`src/rtl/fish_game_pkg.sv`:
```
// Shared types and defaults for the fish game sequencer.
package fish_game_pkg;

    typedef enum logic [1:0] {
        START_MENU  = 2'd0,
        BASE_PLAY   = 2'd1,
        LINE_REEL   = 2'd2,
        GAME_FINISH = 2'd3
    } game_state_e;

    localparam int unsigned SCORE_W               = 16;
    localparam int unsigned DEFAULT_GAME_SECONDS  = 60;
    localparam int unsigned DEFAULT_TICKS_PER_SEC = 50;

endpackage

```
`src/rtl/rising_edge_detect.sv`:
```
// Rising-edge detector with a configurable reset value for the previous-sample register.
module rising_edge_detect #(
    parameter bit PrevRst = 1'b1
) (
    input  logic clk,
    input  logic rst,
    input  logic sig_i,
    output logic rise_o
);

    logic prev_q;

    always_ff @(posedge clk or negedge rst) begin
        if (!rst) begin
            prev_q <= PrevRst;
        end else begin
            prev_q <= sig_i;
        end
    end

    assign rise_o = sig_i & ~prev_q;

endmodule

```
`src/rtl/game_state_fsm.sv`:
```
// Top-level game sequencer: one-hot phase outputs, round countdown and optional best score.
// Optional feature: define HIGH_SCORE_EN to track the best score across rounds.
module game_state_fsm
    import fish_game_pkg::*;
#(
    parameter int unsigned GAME_SECONDS  = DEFAULT_GAME_SECONDS,
    parameter int unsigned TICKS_PER_SEC = DEFAULT_TICKS_PER_SEC,
    parameter int unsigned TW            = 8
) (
    input  logic               clk,
    input  logic               rst,
    input  logic               start,
    input  logic               quit,
    input  logic               fish_hooked,
    input  logic               fish_caught_lost,
    input  logic [SCORE_W-1:0] score,
    output logic               q_start_menu,
    output logic               q_base_play,
    output logic               q_line_reel,
    output logic               q_game_finish,
    output logic [TW-1:0]      time_left,
    output logic [SCORE_W-1:0] high_score
);

    localparam int unsigned TickW = (TICKS_PER_SEC > 1) ? $clog2(TICKS_PER_SEC) : 1;
    localparam logic [TickW-1:0] TickLast = TickW'(TICKS_PER_SEC - 1);
    localparam logic [TW-1:0]    GameSecs = TW'(GAME_SECONDS);

    game_state_e       state_q, state_d;
    logic [TickW-1:0]  tick_q, tick_d;
    logic [TW-1:0]     time_q, time_d;
    logic              start_rise, quit_rise;
    logic              tick_last, timeout;

    // Prev registers reset high so a button held through reset yields no edge.
    rising_edge_detect #(
        .PrevRst (1'b1)
    ) u_start_edge (
        .clk    (clk),
        .rst    (rst),
        .sig_i  (start),
        .rise_o (start_rise)
    );

    rising_edge_detect #(
        .PrevRst (1'b1)
    ) u_quit_edge (
        .clk    (clk),
        .rst    (rst),
        .sig_i  (quit),
        .rise_o (quit_rise)
    );

    assign tick_last = (tick_q == TickLast);
    assign timeout   = (tick_last && (time_q == TW'(1))) || (time_q == '0);

    always_comb begin
        state_d = state_q;
        tick_d  = tick_q;
        time_d  = time_q;
        unique case (state_q)
            START_MENU: begin
                if (start_rise) begin
                    state_d = BASE_PLAY;
                    time_d  = GameSecs;
                    tick_d  = '0;
                end
            end
            BASE_PLAY: begin
                if (tick_last) begin
                    tick_d = '0;
                    time_d = (time_q == '0) ? '0 : time_q - TW'(1);
                end else begin
                    tick_d = tick_q + TickW'(1);
                end
                if (quit_rise || timeout) begin
                    state_d = GAME_FINISH;
                end else if (fish_hooked) begin
                    state_d = LINE_REEL;
                end
            end
            LINE_REEL: begin
                // Timer frozen so a hooked fish always resolves; hooked wins a clash.
                if (quit_rise) begin
                    state_d = GAME_FINISH;
                end else if (fish_caught_lost && !fish_hooked) begin
                    state_d = BASE_PLAY;
                end
            end
            GAME_FINISH: begin
                if (start_rise) begin
                    state_d = START_MENU;
                    time_d  = GameSecs;
                end
            end
            default: state_d = START_MENU;
        endcase
    end

    always_ff @(posedge clk or negedge rst) begin
        if (!rst) begin
            state_q <= START_MENU;
            tick_q  <= '0;
            time_q  <= GameSecs;
        end else begin
            state_q <= state_d;
            tick_q  <= tick_d;
            time_q  <= time_d;
        end
    end

    assign q_start_menu  = (state_q == START_MENU);
    assign q_base_play   = (state_q == BASE_PLAY);
    assign q_line_reel   = (state_q == LINE_REEL);
    assign q_game_finish = (state_q == GAME_FINISH);
    assign time_left     = time_q;

`ifdef HIGH_SCORE_EN
    logic [SCORE_W-1:0] hs_q, hs_d;

    // Score is sampled on the edge that enters GAME_FINISH.
    always_comb begin
        hs_d = hs_q;
        if ((state_d == GAME_FINISH) && (state_q != GAME_FINISH) && (score > hs_q)) begin
            hs_d = score;
        end
    end

    always_ff @(posedge clk or negedge rst) begin
        if (!rst) begin
            hs_q <= '0;
        end else begin
            hs_q <= hs_d;
        end
    end

    assign high_score = hs_q;
`else
    logic unused_score;
    assign unused_score = ^score;
    assign high_score   = '0;
`endif

endmodule

```
`config.mk`:
```
export PLATFORM = ihp-sg13g2
export DESIGN_NAME = game_state_fsm
export DESIGN_NICKNAME = d
export VERILOG_FILES = /design/src/rtl/fish_game_pkg.sv /design/src/rtl/rising_edge_detect.sv /design/src/rtl/game_state_fsm.sv
export SDC_FILE = /design/constraint.sdc
export NUM_CORES = 1
export LEC_CHECK = 0
export BUFFER_PORTS_ARGS = -buffer_cell sg13g2_buf_2
export CAP_MARGIN = 20
export CORE_MARGIN = 25
export CORE_UTILIZATION = 23
export DETAILED_ROUTE_END_ITERATION = 10
export HOLD_SLACK_MARGIN = 0.08
export PLACE_DENSITY_LB_ADDON = 0.3
export SYNTH_ARGS = -nofsm -noshare
export SYNTH_HDL_FRONTEND = slang
export SYNTH_SLANG_ARGS = --single-unit
```
`constraint.sdc`:
```
create_clock -name clk -period 1.2 [get_ports clk]
set_input_delay 0.24 -clock clk [delete_from_list [all_inputs] [get_ports clk]]
set_output_delay 0.24 -clock clk [all_outputs]
set_load 0.02 [all_outputs]
```
==> results of run 1 <==
==> metal layers <==
layer,GRT usage [%],share of wire [%],vias up
Metal3,5.16,50,10
Metal1,-,-,509
Metal2,6.62,49,396
Metal4,0,1.5,0
Metal5,0,0,-
==> cells in the mapped netlist (3+ instances only) <==
library cell | instances | area share, %
sg13g2_nor2_1 | 9 | 3.3
sg13g2_o21ai_1 | 13 | 5.9
sg13g2_a22oi_1 | 6 | 3.2
sg13g2_a21oi_1 | 5 | 2.3
sg13g2_nand2_1 | 12 | 4.3
sg13g2_inv_1 | 13 | 3.5
sg13g2_buf_1 | 17 | 6.1
sg13g2_nand2b_1 | 3 | 1.4
sg13g2_dfrbpq_1 | 18 | 44
sg13g2_nor3_1 | 6 | 2.7
sg13g2_nand3_1 | 8 | 3.6
sg13g2_and2_1 | 4 | 1.8
sg13g2_a21o_1 | 7 | 4.4
sg13g2_buf_8 | 3 | 3.5
sg13g2_or2_1 | 4 | 1.8
==> final timing paths <==
path                                    from                  to  slack, ns  cells after the start
max in group asynchronous                rst        time_left[1]       0.64                      2
min in group asynchronous                rst        time_left[4]       0.26                      1
worst min-delay path                    quit  u_quit_edge.prev_q       0.17                      2
worst min register to register  time_left[7]        time_left[7]       0.29                      2
worst max-delay path               tick_q[3]        time_left[5]       0.10                      5
worst max register to register     tick_q[3]        time_left[5]       0.10                      5
==> through the flow <==
step	power (mW)	instances	cell area, sq um
after floorplan	1.82	156	2120
after global placement	2.01	162	2140
after detailed placement	2.01	162	2140
after global routing	2.49	169	2230
final	2.30	169	2230
after CTS	2.33	169	2220
==> layout by cell type (no fill, tap or decap), types with 3 or more instances in the layout <==
cell              n
sg13g2_buf_2     18
sg13g2_dfrbpq_1  18
sg13g2_tielo     16
sg13g2_inv_1     15
sg13g2_o21ai_1   13
sg13g2_nand2_1   12
sg13g2_nor2_1     9
sg13g2_nand3_1    8
sg13g2_buf_1      8
sg13g2_nor3_1     6
sg13g2_a21o_1     6
sg13g2_a22oi_1    6
sg13g2_buf_4      5
sg13g2_and2_1     4
sg13g2_or2_1      4
sg13g2_a21oi_1    4
sg13g2_nand2b_1   3
==> power groups by stage <==
stage / registers, mW / logic [mW] / clock network (mW)
3_5_place_dp: 1.19 / 0.824 / 0
6_report: 1.17 / 0.825 / 0.307
5_1_grt: 1.20 / 0.941 / 0.344
4_1_cts: 1.18 / 0.833 / 0.317
2_1_floorplan: 1.18 / 0.641 / 0
3_3_place_gp: 1.18 / 0.827 / 0
==> flip-flops by register name, summed over array words and instances, names as in the netlist <==
signal,flops
u_quit_edge.prev_q,1
time_left,8
tick_q,6
u_start_edge.prev_q,1
state_q,2
==> logic make-up (layout without fill, tap and decap cells) <==
kind of cell           after synthesis  count (layout)  synth area share [%]
buffers and inverters               35              48                  13.9
DFF                                 18              18                  43.9
AOI/OAI and AO/OA                   31              31                  15.8
other                                1              16                 0.362
and+or+nand+nor                     56              56                  26.0
==> cell type report <==
cell class	count	share of cell area, %
clock buffer	5	3.25
multi-input combinational	87	37.9
tie	16	5.20
clock inverter	2	0.487
sequential	18	39.5
inverter	15	3.82
timing repair buffer	26	9.91
==> results.md, run 1 <==
- The max-fanout violation count is 0.
- The critical path arrival is 1.16 ns.
- The number of different library cells in the post-synthesis netlist is 25.
- The sum of net half-perimeters after detailed placement is 3210 microns.
- The number of setup buffers added after CTS is 0.
- Gates resized during post-CTS repair numbered 0.
- The cell at the slowest stage of the critical path is sg13g2_nor4_2.
- After detailed routing, the average wire length per cell comes to 23.7 microns.
- Of all nets on the critical path, the largest fanout is 8.
- The most instantiated flip-flop cell in the synthesis netlist is sg13g2_dfrbpq_1.
- The critical path goes through nand2b_2, nor4_2, a21o_2, nand3_1, a22oi_1.
- For this run, design rule violations remaining after detail routing come to 0.
- From synthesis to final layout, the design area changed by 11.3%.
- At the later pin of the worst-skew pair, clock insertion delay measures 0.19 ns.
- Tap insertion was completed with 0 tapcells.
- The total overflow left after global routing is 0.
- Of the synthesized area, sequential elements account for 43.9%.
- At the end of routability-driven placement, the weighted congestion stood at 0.493.
- Combinational cells account for 35.8% of the total power.
- Entering global routing, the biggest net connects 9 pins.
- The die area is 0.0206 sq mm.
- The Metal3 routed wirelength is 1990 microns.
- The via density per instance is 5.41.
- Hold timing on the final database bottoms out at a slack of 0.166 ns.
- The total clock buffers created by CTS is 5.
- The count of buffers added on input and output ports is 17.
- From bottom edge to top edge, the die measures 143 microns.
- The multi-input logic area is 846 sq um.
- The highest attainable clock frequency is 909 MHz.
- The biggest cell delay along the critical path is 0.22 ns.
- Setup violations remaining at the end of the flow were counted as 0.
- The clock net sink count is 18.
- The mean instance size in the synthesized netlist is 14.2 sq um.
- The required time of the critical path is 1.26 ns.
- The power density normalized to cell area is 1030 mW/mm^2.
- The first routing iteration left 31 violations.
- Summed over all nets, the switching power comes to 0.743 mW.
- Prior to clock tree synthesis, the placed netlist has a worst setup slack of 0.0962 ns.
- The maximum vdd drop is 5.42 mV.
- The final max-slew violation count is 0.
- After synthesis the cells add up to 0.00201 sq mm.
- The count of nets left with antenna violations after detail routing is 0.
- The kind of cell with the highest combined delay along the critical path is simple AND/OR/NAND/NOR gates.
- The final critical-path required period is 1.10 ns.
- The number of iterations in the first detailed-routing pass is 4.
- The die span in x is 143 microns.
- Cell internal power was estimated by the tool at 1.56 mW.
- The starting utilization of the core area is 23.9%.
- In the final layout, flip-flops and latches occupy 882 sq um.
- The routed length on Metal4 is 60 microns.
- The worst path uses 91.7% of the clock period.
- The clock tree root driver cell is sg13g2_buf_4.
- The core region is 0.00840 sq mm.
- Setup slack on the critical path of the routed design comes to 0.100 ns.
- After clock tree synthesis, the flow added hold-fix buffers numbering 0.
- The buffering stage count on the worst path with inverters included is 0.
- The pin slew with the least headroom to its limit is 0.236 ns.
- The via count of the first global-routing pass is 1030.
- The standby leakage power is 390 nW.
- The final layout contains routed wiring with a total length of 4000 microns.
- The share of total power dissipated in the clock network is 13.3%.
- The number of antenna repair diodes is 0.
- The number of top-level pins is 50.
- The via count is 915.
- The synthesized flop and latch total is 18.
- The path class of the tightest hold or removal check is input pin to register.
- The deepest clock path buffer count is 2.
- The first global-routing pass estimated 6440 microns of wire.
- For this run, the number of Yosys warnings is 1.
- The number of max-capacitance violations reported is 0.
- TritonCTS built the clock tree.
- The detailed router put a total of 1950 microns of wire on Metal2.
- The sum of negative setup slack is 0 ns.
- The hold violation total from the final report is 0.
- The count of filler cells inserted in the layout is 595.
- The flow ran to the end, and the final reports show no timing, DRC or antenna violations.
- The post-layout net count is 191.
- STA classifies the critical path startpoint as a register.
- Cells fill 26.6% of the core in the end.
- Cells with a size suffix above 1 make up 18.9% of the layout.
- For this run, the total global-route usage over all layers was measured as 2.91%.
- In this run the tightest slew margin relative to its limit is 90.6%.
- The critical path start-end classification is register to register.
- STA classifies the critical path endpoint as a register.
- The count of H-tree levels built during CTS is 2.
- Synthesis produced 141 cells.
- The sequential cell fraction of total power is 50.9%.
- Setup repair after global routing left no endpoint under its margin.
- The clock edge transition at the registers on the reported setup and hold paths is 0.04 ns.
- The number of cell rows is 24.
- The switching part of the total is 32.3%.
- The clock tree skew after final layout is 0.00266 ns.
- The initial antenna violation count was 0.
Note: power is estimated with default switching activity, not from simulation.
==> run 2: changes to the inputs <==
--- a/config.mk
+++ b/config.mk
@@ -6,12 +6,11 @@
 export NUM_CORES = 1
 export LEC_CHECK = 0
 export BUFFER_PORTS_ARGS = -buffer_cell sg13g2_buf_2
-export CAP_MARGIN = 20
 export CORE_MARGIN = 25
 export CORE_UTILIZATION = 23
 export DETAILED_ROUTE_END_ITERATION = 10
 export HOLD_SLACK_MARGIN = 0.08
-export PLACE_DENSITY_LB_ADDON = 0.3
+export PLACE_DENSITY = 0.51
 export SYNTH_ARGS = -nofsm -noshare
 export SYNTH_HDL_FRONTEND = slang
 export SYNTH_SLANG_ARGS = --single-unit
==> constraint.sdc (replaced) <==
create_clock -name clk -period 1.25 [get_ports clk]
set_input_delay 0.25 -clock clk [delete_from_list [all_inputs] [get_ports clk]]
set_output_delay 0.25 -clock clk [all_outputs]
set_load 0.02 [all_outputs]
==> results.md, run 2 (synthesis results as in run 1) <==
- The run finished with clean final reports.
- The number of max-capacitance violations reported came to 0 (unchanged).
- The largest net degree at the start of global routing is 9 (unchanged).
- The Metal3 routed wirelength is 1880 microns (-5.5%).
- The sum of negative setup slack is 0 ns (unchanged).
- STA classifies the critical path startpoint as a register.
- In the layout the commonest cells are sg13g2_dfrbpq_1 (18), sg13g2_buf_2 (17), sg13g2_tielo (16).
- The pin slew with the least headroom to its limit is 0.230 ns (-0.00639 ns).
- The count of nets left with antenna violations after detail routing was 0 (unchanged).
- The CTS tree is done.
- The first-pass GRT wire length is 5950 microns (-7.6%).
- The remaining max-slew budget at the tightest pin is 90.8% (+0.25 points).
- The clock tree skew after final layout is 0.00205 ns (-0.000604 ns).
- The standard cell core area is 0.00840 sq mm (unchanged).
- The number of cell rows came to 24 (unchanged).
- The layout-stage area growth over the synthesis result is 9.76%.
- The routability congestion estimate from global placement is 0.500 (+1.3%).
- The top routing layer in use is Metal4.
- The initial antenna violation count is 0 (unchanged).
- The die span in x is 143 microns (unchanged).
- The count of H-tree levels built during CTS came to 2 (unchanged).
- The worst hold path startpoint is quit.
- The critical path start-end classification is register to register.
- The depth of the worst register-to-register path came to 5 (unchanged).
- The number of antenna repair diodes is 0 (unchanged).
- The reg-to-reg endpoint is time_left[4].
- The placed standard-cell area is 0.00212 sq mm (-1.0%).
- The maximum vdd drop is 10.5 mV (+93%).
- The deepest clock path buffer count came to 2 (unchanged).
- The hold buffer count at CTS is 0 (unchanged).
- The required time of the critical path is 1.31 ns (+0.05 ns).
- The via density per instance is 5.34 (-1.3%).
- The quantity of gates resized following cts is 0 (unchanged).
- Leaving out fill and tap cells, the most frequent cell in the layout is sg13g2_dfrbpq_1.
- Clock tree synthesis selected as its root buffer the cell sg13g2_buf_4.
- The port buffer count was 17 (unchanged).
- The final critical-path required period came to 1.13 ns (+0.0270 ns).
- The standby leakage power is 387 nW (-0.76%).
- The post-detailed-route DRC marker count was 0 (unchanged).
- The number of setup buffers added after CTS is 0 (unchanged).
- The initial DRC count is 42 (+35%).
- The part of the cycle the worst path needs is 90.2% (-1.5 points).
- The max-fanout violation count is 0 (unchanged).
- The total global routing track utilization came to 2.78% (-0.13 points).
- The routed length on Metal4 is 13 microns (-78%).
- The height of the die is 143 microns (unchanged).
- The instance count after placement with tap cells included is 159 (-1.9%).
- The die area was 0.0206 sq mm (unchanged).
- The worst register-to-register path begins at tick_q[3].
- The clock net sink count came to 18 (unchanged).
- The worst-skew pair later-pin latency is 0.18 ns (about the same).
- The via count of the first global-routing pass is 950 (-7.8%).
- The clock edge transition at the registers on the reported setup and hold paths came to 0.04 ns (about the same).
- The count of cells along the worst hold path came to 2 (unchanged).
- The worst hold path class is input pin to register.
- The routed length per placed instance is 23.7 microns (about the same).
- The critical path arrival came to 1.19 ns (+0.03 ns).
- The sum of net half-perimeters after detailed placement is 3220 microns (+0.29%).
- The hold violation total from the final report was 0 (unchanged).
- The flip-flop count of the largest register after layout is 8 (unchanged).
- The number of iterations in the first detailed-routing pass is 4 (unchanged).
- The starting utilization of the core area is 23.9% (unchanged).
- The number of top-level pins is 50 (unchanged).
- The total of endpoints with negative setup slack in the final report is 0 (unchanged).
- The post-layout net count is 188 (-1.6%).
- The total clock buffers created by CTS is 5 (unchanged).
- The design area is 0.00220 sq mm (-1.4%).
- The number of tapcells is 0 (unchanged).
- The fraction of layout instances using a drive strength above 1 is 17.5% (-1.5 points).
- The total length of routed wires was 3930 microns (-1.8%).
- The via count is 887 (-3.1%).
- The largest fanout of any net on the critical path is 8 (unchanged).
- The total global routing overflow is 0 (unchanged).
- Setup repair after global routing left no endpoint under its margin.
- The highest attainable clock frequency is 887 MHz (-2.4%).
- The nature of the critical path endpoint is a register.
- The count of filler cells inserted in the layout is 612 (+2.9%).
- The final non-filler cell total is 166 (-1.8%).
- The final max-slew violation count is 0 (unchanged).
- The capture endpoint of the worst hold path is u_quit_edge.prev_q.
- The worst-case register-to-register setup slack was 0.12 ns (+0.02 ns).
- The detailed-routing wirelength on Metal2 is 2040 microns (+4.4%).
- The power density normalized to cell area is 990 mW/mm^2 (-4.1%).
[run 2: cell types whose count changed in the layout (fill, tap and decap cells not counted)]
cell	delta
sg13g2_a21o_2	-1
sg13g2_a21o_1	+1
sg13g2_a21oi_1	+1
sg13g2_buf_2	-1
sg13g2_a21oi_2	-1
sg13g2_buf_1	-2
[run 2: layout make-up]
class / instances / area (sq um) / area share, %
sequential: 18 / 882 / 40.0
inverter: 15 / 85.3 / 3.87
multi-input combinational: 87 / 838 / 38.1
clock buffer: 5 / 72.6 / 3.29
clock inverter: 2 / 10.9 / 0.494
tie: 16 / 116 / 5.27
timing repair buffer: 23 / 198 / 8.98
[run 2: per-stage QoR]
step / setup WS [ns] / total power [mW] / util [%] / hold slack [ns]
finish: 0.123 / 2.18 / 26.2 / 0.178
global placement: 0.117 / 1.92 / 25.2 / 0.277
global route: 0.0256 / 2.35 / 26.2 / 0.165
CTS: 0.121 / 2.22 / 26.2 / 0.172
floorplan: 0.176 / 1.75 / - / 0.288
detailed placement: 0.120 / 1.92 / 25.2 / 0.279
[run 2: worst max-delay path by stage]
stage                from           end  slack (ns)
5_1_grt         tick_q[3]  time_left[4]        0.03
2_1_floorplan  state_q[1]  time_left[4]        0.18
3_5_place_dp        start  time_left[4]        0.12
6_report        tick_q[3]  time_left[4]        0.12
3_3_place_gp        start  time_left[4]        0.12
4_1_cts         tick_q[3]  time_left[4]        0.12
[run 2: routing by layer]
metal / vias up / global-route usage, %
Metal3: 4 / 5.09
Metal5: - / 0
Metal2: 381 / 6.11
Metal1: 502 / -
Metal4: 0 / 0
[run 2: worst max-delay path: stages (launching register included)]
cell and delay [ns]:
sg13g2_dfrbpq_1 0.21, sg13g2_nand2b_2 0.13, sg13g2_nor4_2 0.20, sg13g2_a21o_1 0.25
sg13g2_and4_1 0.18, sg13g2_nor3_1 0.04
[run 2: report_power, final]
group          total [mW]  internal (mW)  switching (mW)
combinational       0.755          0.301           0.453
clock               0.285          0.152           0.133
sequential           1.14           1.03           0.110
==> run 3: changes to the inputs <==
--- a/config.mk
+++ b/config.mk
@@ -8,6 +8,7 @@
 export BUFFER_PORTS_ARGS = -buffer_cell sg13g2_buf_2
 export CORE_MARGIN = 25
 export CORE_UTILIZATION = 23
+export CTS_BUF_LIST = sg13g2_buf_8
 export DETAILED_ROUTE_END_ITERATION = 10
 export HOLD_SLACK_MARGIN = 0.08
 export PLACE_DENSITY = 0.51
==> results.md, run 3 (synthesis results as in run 1) <==
- The largest fanout of any net on the critical path is 8 (unchanged).
- The clock net sink count is 18 (unchanged).
- The initial DRC count is 49 (+17%).
- The largest net degree at the start of global routing came to 9 (unchanged).
- The standard cell core area came to 0.00840 sq mm (unchanged).
- The total length of routed wires is 3950 microns (+0.51%).
- The total clock buffers created by CTS was 5 (unchanged).
- The biggest cell delay along the critical path was 0.25 ns (about the same).
- Setup repair after global routing left no endpoint under its margin.
- The maximum vdd drop was 5.04 mV (-52%).
- The deepest clock path buffer count came to 2 (unchanged).
- The sum of net half-perimeters after detailed placement is 3220 microns (unchanged).
- The count of H-tree levels built during CTS is 2 (unchanged).
- The post-layout net count is 188 (unchanged).
- The worst-case register-to-register setup slack is 0.13 ns (about the same).
- The via density per instance came to 5.40 (+1.1%).
- The via count is 897 (+1.1%).
- The final critical-path required period is 1.12 ns (-0.00736 ns).
- The worst-skew pair later-pin latency is 0.14 ns (-0.04 ns).
- The die span in x is 143 microns (unchanged).
- The clock tree root driver cell is sg13g2_buf_8.
- The port buffer count came to 17 (unchanged).
- The final non-filler cell total is 166 (unchanged).
- The total of endpoints with negative setup slack in the final report is 0 (unchanged).
- The power density normalized to cell area is 1050 mW/mm^2 (+6.0%).
- The post-route core utilization came to 26.7% (+0.54 points).
- The critical path arrival is 1.14 ns (-0.05 ns).
- The clock tree skew after final layout is 0.00176 ns (-0.000292 ns).
- The routed length per placed instance was 23.8 microns (+0.51%).
- The part of the cycle the worst path needs came to 89.6% (-0.59 points).
- After detailed routing, no signal wire sits above Metal4.
- The number of tapcells was 0 (unchanged).
- The fraction of layout instances using a drive strength above 1 was 17.5% (unchanged).
- The number of iterations in the first detailed-routing pass is 4 (unchanged).
- The max-fanout violation count is 0 (unchanged).
- The buffering stage count on the worst path with inverters included is 0 (unchanged).
- The starting utilization of the core area came to 23.9% (unchanged).
- The most frequent standard cell in the layout excluding fill and tap cells is sg13g2_dfrbpq_1.
- The cell at the slowest stage of the critical path is sg13g2_a21o_1.
- The clock edge transition at the registers on the reported setup and hold paths was 0.03 ns (about the same).
- The worst setup path is launched from a register.
- The number of max-capacitance violations reported is 0 (unchanged).
- The instance count after placement with tap cells included is 159 (unchanged).
- The first-pass GRT wire length is 5980 microns (+0.49%).
- The post-detailed-route DRC marker count is 0 (unchanged).
- The hold violation total from the final report is 0 (unchanged).
- The initial antenna violation count is 0 (unchanged).
- The final max-slew violation count is 0 (unchanged).
- The signal on the critical path passes through nand2b_2, nor4_2, a21o_1, and4_1, nor3_1.
- The detailed-routing wirelength on Metal2 is 2020 microns (-0.74%).
- The top cell types in the final layout, fill and taps aside, are sg13g2_dfrbpq_1 (18), sg13g2_buf_2 (17), sg13g2_tielo (16).
- The Metal3 routed wirelength is 1890 microns (+0.11%).
- The height of the die is 143 microns (unchanged).
- The number of cell rows came to 24 (unchanged).
- The routed length on Metal4 is 46 microns (+250%).
- The cell family contributing the most delay on the critical path is simple AND/OR/NAND/NOR gates.
- The flow ran to the end, and the final reports show no timing, DRC or antenna violations.
- The tightest min-delay check is of the input pin to register type.
- The quantity of gates resized following cts is 0 (unchanged).
- The flip-flop count of the largest register after layout is 8 (unchanged).
- The pin slew with the least headroom to its limit was 0.229 ns (-0.000277 ns).
- The standby leakage power was 388 nW (about the same).
- The die area is 0.0206 sq mm (unchanged).
- The required time of the critical path is 1.27 ns (-0.04 ns).
- The worst setup path is of the register to register kind.
- The layout-stage area growth over the synthesis result is 12.0%.
- The highest attainable clock frequency is 893 MHz (+0.66%).
- The number of antenna repair diodes is 0 (unchanged).
- The count of nets left with antenna violations after detail routing was 0 (unchanged).
- The total global routing track utilization is 2.81% (+0.030 points).
- The total global routing overflow is 0 (unchanged).
- The worst setup path is captured at a register.
- The remaining max-slew budget at the tightest pin was 90.9% (about the same).
- The number of top-level pins is 50 (unchanged).
- The number of setup buffers added after CTS is 0 (unchanged).
- The via count of the first global-routing pass is 956 (+0.63%).
- TritonCTS built the clock tree.
- The hold buffer count at CTS is 0 (unchanged).
- The routability congestion estimate from global placement is 0.500 (unchanged).
- The count of filler cells inserted in the layout is 604 (-1.3%).
- The sum of negative setup slack is 0 ns (unchanged).
## run 3: final cells by class
class,instances,area [sq um],share of cell area (%)
inverters,15,85.3,3.79
clock buffers,5,118,5.25
repair buffers,23,198,8.80
tie cells,16,116,5.17
flip-flops and latches,18,882,39.2
clock inverters,2,10.9,0.484
multi-input cells,87,838,37.3
## run 3: through the flow
step / power, mW / worst slack [ns] / area (sq um) / hold WS (ns)
3_5_place_dp: 1.92 / 0.120 / 2120 / 0.279
6_report: 2.36 / 0.130 / 2250 / 0.225
2_1_floorplan: 1.75 / 0.176 / 2120 / 0.288
4_1_cts: 2.39 / 0.127 / 2250 / 0.220
3_3_place_gp: 1.92 / 0.117 / 2120 / 0.277
5_1_grt: 2.52 / 0.0339 / 2250 / 0.221
## run 3: report_power, final
group / switching (mW) / internal [mW]
combinational: 0.454 / 0.302
sequential: 0.110 / 1.03
clock: 0.160 / 0.299
## run 3: final timing paths
kind / start / end / depth (start not counted)
max in group asynchronous: rst / tick_q[0] / 2
min in group asynchronous: rst / time_left[4] / 1
max reg2reg: tick_q[3] / time_left[4] / 5
max: tick_q[3] / time_left[4] / 5
min: quit / u_quit_edge.prev_q / 2
min reg2reg: time_left[7] / time_left[7] / 2
## run 3: layer usage
metal   GRT usage [%]  vias up
Metal2           6.30      386
Metal3           5.05        9
Metal5              0        -
Metal4              0        0
Metal1              -      502
